===== src/rtl/jtgng_sdram_arb_pkg.sv =====
// Shared definitions for the SDRAM read-port arbiter: FSM encodings and
// small index helpers used by the arbiter and its round-robin picker.
package jtgng_sdram_arb_pkg;

    localparam int ST_W = 2;

    localparam logic [1:0] ST_IDLE      = 2'd0;
    localparam logic [1:0] ST_WAIT_ACK  = 2'd1;
    localparam logic [1:0] ST_WAIT_DATA = 2'd2;

    function automatic int ptr_width(input int n);
        if (n > 1) begin
            return $clog2(n);
        end else begin
            return 1;
        end
    endfunction

    // Slot index 'step' positions after 'base', wrapping modulo n (step <= n).
    function automatic int wrap_idx(input int base, input int step, input int n);
        int s;
        s = base + step;
        if (s >= n) begin
            return s - n;
        end else begin
            return s;
        end
    endfunction

endpackage


===== src/rtl/jtgng_sdram_arb_rr_pick.sv =====
// Combinational round-robin picker: returns the first set bit of the miss
// vector strictly after the pointer, wrapping, as one-hot plus index.
module jtgng_rr_pick
    import jtgng_sdram_arb_pkg::*;
#(
    parameter int SLOTS = 4,
    parameter int PW    = 2
)(
    input  logic [SLOTS-1:0] miss,
    input  logic [PW-1:0]    ptr,
    output logic [SLOTS-1:0] grant,
    output logic [PW-1:0]    idx,
    output logic             any
);

    // Scan from ptr+1 around to ptr itself; the first hit wins.
    always_comb begin
        grant = '0;
        idx   = '0;
        any   = 1'b0;
        for (int k = 1; k <= SLOTS; k++) begin
            if (!any && miss[wrap_idx(int'(ptr), k, SLOTS)]) begin
                any = 1'b1;
                idx = PW'(wrap_idx(int'(ptr), k, SLOTS));
                grant[wrap_idx(int'(ptr), k, SLOTS)] = 1'b1;
            end else begin
                any = any;
            end
        end
    end

endmodule


===== src/rtl/jtgng_sdram_arb.sv =====
// SDRAM read-port arbiter: one-word tagged cache per ROM slot, round-robin
// miss service towards the SDRAM controller, refresh gating while idle.
module jtgng_sdram_arb
    import jtgng_sdram_arb_pkg::*;
#(
    parameter int SLOTS = 4,
    parameter int AW    = 22,
    parameter int DW    = 32
)(
    input  logic                clk,
    input  logic                rst,
    input  logic                loop_rst,
    input  logic                downloading,
    input  logic [SLOTS-1:0]    slot_req,
    input  logic [SLOTS*AW-1:0] slot_addr,
    output logic [SLOTS*DW-1:0] slot_dout,
    output logic [SLOTS-1:0]    slot_ok,
    output logic                read_req,
    output logic [AW-1:0]       sdram_addr,
    input  logic                sdram_ack,
    input  logic                data_rdy,
    input  logic [DW-1:0]       data_read,
    output logic                refresh_en
);

    localparam int PW = ptr_width(SLOTS);

    logic [ST_W-1:0]     state_q,    state_d;
    logic [PW-1:0]       rr_q,       rr_d;
    logic [PW-1:0]       gnt_q,      gnt_d;
    logic [SLOTS-1:0]    valid_q,    valid_d;
    logic [SLOTS*AW-1:0] tag_q,      tag_d;
    logic [SLOTS*DW-1:0] dout_q,     dout_d;
    logic [SLOTS-1:0]    ok_q,       ok_d;
    logic                read_req_q, read_req_d;
    logic [AW-1:0]       addr_q,     addr_d;
    logic                refresh_q,  refresh_d;
    logic                dl_seen_q,  dl_seen_d;

    logic [SLOTS-1:0]    hit_s;
    logic [SLOTS-1:0]    miss_s;
    logic [SLOTS-1:0]    fill_s;
    logic [SLOTS-1:0]    pick_grant_s;
    logic [PW-1:0]       pick_idx_s;
    logic                pick_any_s;

    // fill_s lets slot_ok rise on the edge that captures data_rdy, as long as
    // the requester still points at the address that was fetched.
    for (genvar i = 0; i < SLOTS; i++) begin : g_slot
        assign hit_s[i]  = valid_q[i] & (tag_q[i*AW +: AW] == slot_addr[i*AW +: AW]);
        assign miss_s[i] = slot_req[i] & ~hit_s[i];
        assign fill_s[i] = (state_q == ST_WAIT_DATA) & data_rdy & (gnt_q == PW'(i))
                         & ~dl_seen_q & (tag_q[i*AW +: AW] == slot_addr[i*AW +: AW]);
    end

    jtgng_rr_pick #(
        .SLOTS (SLOTS),
        .PW    (PW)
    ) u_pick (
        .miss  (miss_s),
        .ptr   (rr_q),
        .grant (pick_grant_s),
        .idx   (pick_idx_s),
        .any   (pick_any_s)
    );

    // Next-state logic for the request FSM, cache tags/valids and outputs.
    always_comb begin
        state_d    = state_q;
        rr_d       = rr_q;
        gnt_d      = gnt_q;
        valid_d    = valid_q;
        tag_d      = tag_q;
        dout_d     = dout_q;
        read_req_d = read_req_q;
        addr_d     = addr_q;
        refresh_d  = 1'b0;
        ok_d       = slot_req & (hit_s | fill_s) & {SLOTS{~downloading}};

        if (downloading) begin
            dl_seen_d = 1'b1;
        end else if (state_q == ST_IDLE) begin
            dl_seen_d = 1'b0;
        end else begin
            dl_seen_d = dl_seen_q;
        end

        case (state_q)
            ST_IDLE: begin
                if (pick_any_s && !downloading && !loop_rst) begin
                    state_d    = ST_WAIT_ACK;
                    rr_d       = pick_idx_s;
                    gnt_d      = pick_idx_s;
                    addr_d     = slot_addr[int'(pick_idx_s)*AW +: AW];
                    tag_d[int'(pick_idx_s)*AW +: AW] = slot_addr[int'(pick_idx_s)*AW +: AW];
                    valid_d    = valid_q & ~pick_grant_s;
                    read_req_d = 1'b1;
                end else begin
                    refresh_d  = ~|miss_s;
                end
            end
            ST_WAIT_ACK: begin
                if (sdram_ack) begin
                    read_req_d = 1'b0;
                    state_d    = ST_WAIT_DATA;
                end else begin
                    read_req_d = 1'b1;
                end
            end
            ST_WAIT_DATA: begin
                if (data_rdy) begin
                    dout_d[int'(gnt_q)*DW +: DW] = data_read;
                    valid_d[gnt_q] = ~dl_seen_q;
                    state_d        = ST_IDLE;
                end else begin
                    state_d        = ST_WAIT_DATA;
                end
            end
            default: begin
                state_d    = ST_IDLE;
                read_req_d = 1'b0;
            end
        endcase

        // A download wipes every cached word, including one being filled now.
        if (downloading) begin
            valid_d = '0;
        end else begin
            valid_d = valid_d;
        end
    end

    // State registers with synchronous reset.
    always_ff @(posedge clk) begin
        if (rst) begin
            state_q    <= ST_IDLE;
            rr_q       <= PW'(SLOTS-1);
            gnt_q      <= '0;
            valid_q    <= '0;
            tag_q      <= '0;
            dout_q     <= '0;
            ok_q       <= '0;
            read_req_q <= 1'b0;
            addr_q     <= '0;
            refresh_q  <= 1'b0;
            dl_seen_q  <= 1'b0;
        end else begin
            state_q    <= state_d;
            rr_q       <= rr_d;
            gnt_q      <= gnt_d;
            valid_q    <= valid_d;
            tag_q      <= tag_d;
            dout_q     <= dout_d;
            ok_q       <= ok_d;
            read_req_q <= read_req_d;
            addr_q     <= addr_d;
            refresh_q  <= refresh_d;
            dl_seen_q  <= dl_seen_d;
        end
    end

    assign slot_dout  = dout_q;
    assign slot_ok    = ok_q;
    assign read_req   = read_req_q;
    assign sdram_addr = addr_q;
    assign refresh_en = refresh_q;

endmodule


===== config.mk =====
export PLATFORM = ihp-sg13g2
export DESIGN_NAME = jtgng_sdram_arb
export DESIGN_NICKNAME = d
export VERILOG_FILES = /design/src/rtl/jtgng_sdram_arb_pkg.sv /design/src/rtl/jtgng_sdram_arb_rr_pick.sv /design/src/rtl/jtgng_sdram_arb.sv
export SDC_FILE = /design/constraint.sdc
export NUM_CORES = 1
export LEC_CHECK = 0
export CELL_PAD_IN_SITES_DETAIL_PLACEMENT = 0
export CELL_PAD_IN_SITES_GLOBAL_PLACEMENT = 1
export CORE_UTILIZATION = 55
export CTS_BUF_LIST = sg13g2_buf_4
export CTS_CLUSTER_DIAMETER = 60
export CTS_CLUSTER_SIZE = 8
export DETAILED_ROUTE_END_ITERATION = 8
export DONT_BUFFER_PORTS = 1
export GPL_TIMING_DRIVEN = 0
export PLACE_DENSITY_LB_ADDON = 0.1
export SYNTH_ARGS = -nofsm -noshare
export SYNTH_HDL_FRONTEND = slang
export SYNTH_HIERARCHICAL = 1
export SYNTH_SLANG_ARGS = --single-unit

===== constraint.sdc =====
create_clock -name clk -period 3.6 [get_ports clk]
set_input_delay 0.36 -clock clk [delete_from_list [all_inputs] [get_ports clk]]
set_output_delay 0.36 -clock clk [all_outputs]
set_load 0.01 [all_outputs]

==> results of run 1 <==
==> what timing repair did <==
item                                    in CTS  in global routing
setup buffers                                0                  0
hold endpoints to repair                     0                  1
hold buffers                                 0                  1
endpoints found under the setup margin       0                  0
==> final timing paths <==
kind                                  start        endpoint  slack (ps)  cells past startpoint
worst max-delay path              tag_q[65]  sdram_addr[11]         400                     14
worst min-delay path            slot_req[1]      slot_ok[1]          50                      2
worst max register to register    tag_q[65]  sdram_addr[11]         400                     14
worst min register to register   valid_q[2]      slot_ok[2]         310                      2
==> Yosys cell counts (16+ instances only) <==
master    number  area, sq um
a21oi_1      182         1650
nor2_1        16          116
buf_1         37          269
a21oi_2       80         1160
dfrbpq_1     255        12500
buf_8         18          425
nand4_1       27          294
nand2_1      419         3040
xnor2_1       88         1280
inv_1         18         98.0
nand2_2       80          871
mux4_1        22          838
buf_2         30          272
==> layout make-up <==
| class | instances | area [sq um] |
|---|---|---|
| buffer | 95 | 1170 |
| sequential | 255 | 12500 |
| clock inverter | 11 | 107 |
| clock buffer | 49 | 711 |
| fill | 2120 | 15300 |
| tie | 255 | 1850 |
| inverter | 18 | 98.0 |
| timing repair buffer | 82 | 604 |
| multi-input combinational | 984 | 10000 |
==> cell families (layout without fill, tap and decap cells) <==
logic type	Yosys count	after routing	share of synthesized area, %
other	1	255	0.0305
flip-flops	255	255	52.6
AO/OA/AOI/OAI	279	279	12.5
multiplexers	23	23	3.60
AND/OR/NAND/NOR	594	594	20.6
XOR/XNOR	88	88	5.37
buffers and inverters	113	255	5.34
==> metrics by stage <==
stage	cell area (sq um)	instances	total power, mW	util (%)	hold slack [ps]
2_1_floorplan	25600	1607	4.22	-	273
3_3_place_gp	25600	1607	4.30	60.5	295
3_5_place_dp	26200	1688	4.32	61.9	299
4_1_cts	27000	1748	5.50	63.8	29.8
5_1_grt	27000	1749	5.64	63.9	3.16
6_report	27000	1749	5.50	63.9	50.0
==> power groups by stage <==
| stage | sequential, mW | clock (mW) | combinational (mW) |
|---|---|---|---|
| 2_1_floorplan | 3.95 | 0 | 0.270 |
| 3_3_place_gp | 3.96 | 0 | 0.336 |
| 3_5_place_dp | 3.96 | 0 | 0.359 |
| 4_1_cts | 3.90 | 1.23 | 0.360 |
| 5_1_grt | 3.90 | 1.34 | 0.401 |
| 6_report | 3.90 | 1.23 | 0.368 |
==> layer usage <==
layer / part of all wire [%] / up-vias / track usage [%]
Metal1: - / 5249 / -
Metal2: 50 / 4874 / 31.3
Metal3: 47 / 189 / 22.1
Metal4: 2.6 / 8 / 0.170
Metal5: 0.022 / - / 0
==> registers in the layout (all words and copies together) (netlist names) <==
signal,count
dl_seen_q,1
gnt_q,2
read_req,1
refresh_en,1
rr_q,2
sdram_addr,22
slot_dout,128
slot_ok,4
state_q,2
tag_q,88
valid_q,4
==> results.yml, run 1 <==
power:
  p_seq_share_pct: 71.0
  power.density_nw_per_um2: 203
  p_int_mw: 4.56
  p_leak_nw: 1070
  power_frac_comb_pct: 6.7
  peakVddDrop_mv: 9.56
  p_sw_mw: 0.939
  p_clk_share_pct: 22.3
  swShare_pct: 17.1
floorplan:
  tapCellCount: 0
  die-area_sq_um: 59000
  core-area_sq_um: 42300
  die_width_um: 243
  dieHeight_um: 243
  io_pins: 286
  initial_core_util_pct: 56.2
  num_rows: 54
drt:
  first_pass_iters: 5
  routed-wl-metal4_um: 1520
  wl_um: 59800
  routedWlPerCell_um: 34.2
  via_count: 10300
  initialDrtViolationCount: 666
  metal3_length_um: 28300
  vias_per_cell: 5.90
  wl_metal2_um: 29900
  drc: 0
  final_antenna_net_count: 0
synthesis:
  ys_warn_count: 4
  synthCells: 1353
  synth-main-ff-cell: "dfrbpq_1"
  ys_ff_latch: 255
  synthesis.area_sq_um: 23800
  ys_types: 33
  syn_avg_cell_area_sq_um: 17.6
  ys_seq_area_share_pct: 52.6
clocking:
  cts_resized: 0
  cts_tree: "done"
  clock-root-buffer: "buf_4"
  clk_pin_slew_ps: 50
  clkLatencyLatePin_ps: 400
  cts-buffers-inserted: 45
  htreeDepth: 3
  cts.sinks: 255
  clockBufferDepth: 3
global_route:
  grt_max_degree: 9
  grt_pass1_wl_um: 85100
  grt_pass1_vias: 10300
  grt_use_total_pct: 13.2
  antenna_found_initial: 0
  grt_overflow_total: 0
timing:
  setup_viol: 0
  hold_viol_final: 0
  relSlewSlack_pct: 82.0
  min_period_ps: 3200
  finalCritPeriodShare_pct: 88.9
  tightest_slew_ps: 450
  fmaxAchievable_mhz: 313
  fin_skew_ps: 18.7
  tns_ps: 0
  drv_fanout: 0
  rsz0062_at_grt: "false"
  fin_ws_ps: 400
  slew_violations: 0
worst_setup_path:
  cp.required_ps: 3870
  cp_max_fo: 8
  arrival_ps: 3470
  crit_path_end_kind: "register"
  path_delay_family: "buffers and inverters"
  crit_type: "reg2reg"
  startpoint_type: "register"
  cpMaxStageDelayCell: "nor4_1"
  path_buf_inv: 4
  crit_path_frequent_cell: "a21oi_1"
  critical_path.cell_chain: "xnor2_1 -> nand4_1 -> nor4_1 -> a21oi_1 -> nor2b_1 -> a21oi_1 -> o21ai_1 -> buf_16 -> buf_1 -> buf_2 -> buf_1 -> mux4_1 -> nand2_1 -> a21oi_1"
  max_stage_delay_ps: 410
cells_and_area:
  areaGrowthSynthToFinish_pct: 13.7
  final_nets: 1866
  antennaDiodeCount: 0
  final_cell_mix: "nand2_1, dfrbpq_1, tiehi"
  drive_gt1_share_pct: 16.4
  final_common_cell: "nand2_1"
placement:
  place_worst_setup_slack_ps: 281
  port_buffers: 0
  dp_hpwl_um: 49800
  gp_congestion: 0.535
job:
  drv_cap: 0
min_path:
  hold_class: "in2reg"
status:
  status: "completed"
Power figures use the tool's default switching activity.
==> run 2: changes to the inputs <==
- CORE_ASPECT_RATIO: not set -> 1.1
==> run 2 against run 1 <==
Effect of this change:
- clock skew is 7.8 ps higher
- largest power group unchanged
- critical path type unchanged
- count of clock-buffer cells in the layout is the same
- critical endpoint is now sdram_addr[20]
- first-iteration DRC count decreased by 6.9%
==> results.yml, run 2 (synthesis gave the netlist of run 1 again) <==
status:
  status: "completed"
global_route:
  grt_pass1_vias: 10400
  busiest_layer: "Metal2"
  antenna_found_initial: 0
  grt_use_total_pct: 12.9
  grt_overflow_total: 0
  grt_max_degree: 9
  grtUsagemetal4_pct: 0.300
  use_metal2_pct: 32.7
  grt_pass1_wl_um: 84400
  metal3_usage_pct: 19.7
worst_setup_path:
  crit_path_end_kind: "register"
  cp.required_ps: 3870
  startpoint_type: "register"
  crit_type: "reg2reg"
  arrival_ps: 3410
  cp_max_fo: 8
floorplan:
  die-area_sq_um: 59000
  initial_core_util_pct: 55.8
  num_rows: 57
  tapCellCount: 0
  io_pins: 286
  die_width_um: 233
  core-area_sq_um: 42600
  dieHeight_um: 253
cells_and_area:
  largest_reg_flops: 128
  areaGrowthSynthToFinish_pct: 13.6
  antennaDiodeCount: 0
  final_common_cell: "nand2_1"
  drive_gt1_share_pct: 16.2
  final_cell_mix: "nand2_1, dfrbpq_1, tiehi"
  final_nets: 1865
drt:
  routedWlPerCell_um: 33.6
  vias_per_cell: 5.98
  via_count: 10400
  final_antenna_net_count: 0
  initialDrtViolationCount: 620
  wl_um: 58700
  drc: 0
  first_pass_iters: 5
min_path:
  hold_class: "in2reg"
timing:
  whs_ps: 47.1
  tns_ps: 0
  hold_viol_final: 0
  relSlewSlack_pct: 82.6
  setup_viol: 0
  fin_skew_ps: 26.6
  finalCritPeriodShare_pct: 87.2
  rsz0062_at_grt: "false"
  fmaxAchievable_mhz: 318
  min_period_ps: 3140
  drv_fanout: 0
  tightest_slew_ps: 437
  slew_violations: 0
power:
  p_total_mw: 5.46
  peakVddDrop_mv: 3.06
  power.density_nw_per_um2: 202
  p_leak_nw: 1080
job:
  drv_cap: 0
clocking:
  clkLatencyLatePin_ps: 400
  ctsHoldBuffers: 0
  cts-buffers-inserted: 43
  clock-root-buffer: "buf_4"
  cts_tree: "done"
  clk_pin_slew_ps: 60
  htreeDepth: 3
  clockBufferDepth: 3
  cts.sinks: 255
placement:
  gp_congestion: 0.601
  port_buffers: 0
  dp_hpwl_um: 49000
[run 2: critical path, stage by stage, from the launching register on]
cell and delay (ps):
dfrbpq_1 210, xnor2_1 130, nand4_1 170, nor4_2 360, a21oi_1 300, nor2b_1 130
a21oi_1 60, o21ai_1 200, buf_16 130, buf_1 280, buf_2 210, buf_1 380
mux4_1 330, nand2_1 50, a21oi_1 80
[run 2: timing repair]
item	4_1_cts	5_1_grt
setup buffers	0	2
setup endpoints to repair	0	39
resized for setup	0	1
[run 2: worst paths after layout]
check,slack [ps],start,end,cells past startpoint
worst min register to register,310,tag_q[73],tag_q[73],2
worst max register to register,460,tag_q[63],sdram_addr[20],14
worst min-delay path,50,slot_addr[61],tag_q[61],2
worst max-delay path,460,tag_q[63],sdram_addr[20],14
[run 2: power breakdown]
part / internal (mW) / switching, mW / total, mW
registers: 3.87 / 0.0278 / 3.90
logic: 0.156 / 0.210 / 0.366
clock network: 0.515 / 0.674 / 1.19
[run 2: cell type report]
cell class	instances	area, sq um
plain buffers	95	1170
clock buffers	49	711
clock inverters	8	61.7
fillers	2207	15600
inverters	18	98.0
multi-input cells	984	10000
flip-flops and latches	255	12500
tie cells	255	1850
repair buffers	83	610
[run 2: through the flow]
step	cell area, sq um	std cells	setup WS [ps]	util [%]
6_report	27000	1747	459	63.4
5_1_grt	27000	1747	210	63.4
4_1_cts	27000	1745	178	63.3
3_5_place_dp	26200	1688	21.4	61.5
3_3_place_gp	25600	1607	635	60.1
2_1_floorplan	25600	1607	1400	-
[run 2: layer usage]
metal / part of all wire [%] / wire length [um] / vias up
Metal4: 3.3 / 1920 / 8
Metal1: - / - / 5252
Metal3: 44 / 25600 / 224
Metal2: 53 / 31000 / 4956
Metal5: 0.17 / 101 / -
==> run 3: changes to the inputs <==
- CORE_ASPECT_RATIO: 1.1 -> 0.7
==> run 3 against run 2 <==
Effect of this change:
- total power is 0.17% lower
- utilization rose by 0.44 points
- wire length grew 4.9%
- hold slack improved by 3.2 ps
- fmax about the same
- count of clock-buffer cells in the layout did not move
- design area is 0.24% lower
- critical path depth did not move
- clock skew shrank 9.0 ps
- register-to-register slack about the same
- sequential share of layout area up 0.11 points
- setup slack got worse by 2.1 ps
- largest cell class unchanged
- largest power group unchanged
- highest routed layer unchanged
==> results.yml, run 3 (synthesis gave the netlist of run 1 again) <==
status:
  status: "completed"
cells_and_area:
  antennaDiodeCount: 0
  drive_gt1_share_pct: 16.0
  final_cell_mix: "nand2_1, dfrbpq_1, tiehi"
  final_nets: 1862
  largest_reg_flops: 128
  final_common_cell: "nand2_1"
  areaGrowthSynthToFinish_pct: 13.3
clocking:
  htreeDepth: 3
  clkLatencyLatePin_ps: 400
  postCtsSetupBuffers: 0
  clockBufferDepth: 3
  clk_pin_slew_ps: 60
  cts_resized: 0
  clock-root-buffer: "buf_4"
  cts-buffers-inserted: 42
  cts_tree: "done"
  ctsHoldBuffers: 0
  cts.sinks: 255
timing:
  relSlewSlack_pct: 82.7
  finalCritPeriodShare_pct: 87.3
  tns_ps: 0
  setup_viol: 0
  rsz0062_at_grt: "false"
  tightest_slew_ps: 433
  fmaxAchievable_mhz: 318
  min_period_ps: 3140
  drv_fanout: 0
  slew_violations: 0
  hold_viol_final: 0
  fin_skew_ps: 17.6
worst_setup_path:
  max_stage_delay_ps: 380
  cpMaxStageDelayCell: "nor4_1"
  rrSetupSlack_ps: 460
  crit_path_end_kind: "register"
  path_delay_family: "buffers and inverters"
  r2r_cells: 14
  cp.required_ps: 3870
  crit_start: "tag_q[55]"
  worstSetupEndpoint: "sdram_addr[15]"
  startpoint_type: "register"
  crit_path_frequent_cell: "a21oi_1"
  path_depth: 14
  rr_endpoint: "sdram_addr[15]"
  critical_path.cell_chain: "xnor2_1 -> nand4_1 -> nor4_1 -> a21oi_1 -> nor2b_1 -> a21oi_1 -> o21ai_1 -> buf_16 -> buf_1 -> buf_2 -> buf_1 -> mux4_1 -> nand2_1 -> a21oi_1"
  r2r-start: "tag_q[55]"
  crit_type: "reg2reg"
  path_buf_inv: 4
  cp_max_fo: 8
  arrival_ps: 3410
power:
  p_leak_nw: 1060
  peakVddDrop_mv: 4.61
  power.density_nw_per_um2: 202
  p_total_mw: 5.45
drt:
  via_count: 10200
  routedWlPerCell_um: 35.4
  vias_per_cell: 5.84
  final_antenna_net_count: 0
  drc: 0
  initialDrtViolationCount: 491
  first_pass_iters: 4
  wl_um: 61600
floorplan:
  num_rows: 45
  tapCellCount: 0
  io_pins: 286
  core-area_sq_um: 42200
  die_width_um: 283
  initial_core_util_pct: 56.3
  dieHeight_um: 209
  die-area_sq_um: 59200
placement:
  dp_hpwl_um: 52000
  gp_congestion: 0.567
  port_buffers: 0
global_route:
  antenna_found_initial: 0
  grt_pass1_wl_um: 87900
  grt_pass1_vias: 10600
  grt_use_total_pct: 13.4
  grt_overflow_total: 0
  grt_max_degree: 9
min_path:
  hold_class: "in2reg"
job:
  drv_cap: 0
run 3: changes by cell type in the layout (fill, tap and decap cells not counted):
cell,delta
nor4_1,+1
inv_1,-2
nor4_2,-1
buf_1,-1
buf_4,-1
inv_4,-2
run 3: cell type report:
| cell class | instances | area, sq um |
|---|---|---|
| buffer | 95 | 1170 |
| clock buffer | 49 | 711 |
| clock inverter | 4 | 29.0 |
| fill | 2181 | 15300 |
| inverter | 18 | 98.0 |
| multi-input combinational | 984 | 10000 |
| sequential | 255 | 12500 |
| tie | 255 | 1850 |
| timing repair buffer | 81 | 588 |
run 3: worst min path at each step:
stage	startpoint	endpoint	slack [ps]	depth (start not counted)
floorplan	valid_q[2]	slot_ok[2]	270	2
global placement	valid_q[2]	slot_ok[2]	290	2
detailed placement	tag_q[44]	tag_q[44]	300	2
CTS	data_read[30]	slot_dout[30]	40	2
global route	data_read[30]	slot_dout[30]	5	2
finish	slot_req[1]	slot_ok[1]	50	2
run 3: per-stage QoR:
| step | worst slack [ps] | hold slack, ps | util (%) | instance area (sq um) | std cells |
|---|---|---|---|---|---|
| after floorplan | 1400 | 273 | - | 25600 | 1607 |
| after global placement | 910 | 293 | 60.7 | 25600 | 1607 |
| after detailed placement | 411 | 298 | 62.1 | 26200 | 1688 |
| after CTS | 528 | 35.7 | 63.8 | 26900 | 1741 |
| after global routing | 251 | 5.09 | 63.8 | 26900 | 1741 |
| final | 457 | 50.3 | 63.8 | 26900 | 1741 |
run 3: per-layer routing:
layer	track usage (%)	wire length [um]	vias to the layer above
Metal1	-	-	5226
Metal2	28.3	28400	4747
Metal3	25.2	31900	187
Metal4	0.158	1180	4
Metal5	0	8	-
run 3: power breakdown:
group          internal, mW  switching (mW)  total (mW)
sequential             3.87          0.0285        3.90
clock                 0.508           0.672        1.18
combinational         0.156           0.211       0.367
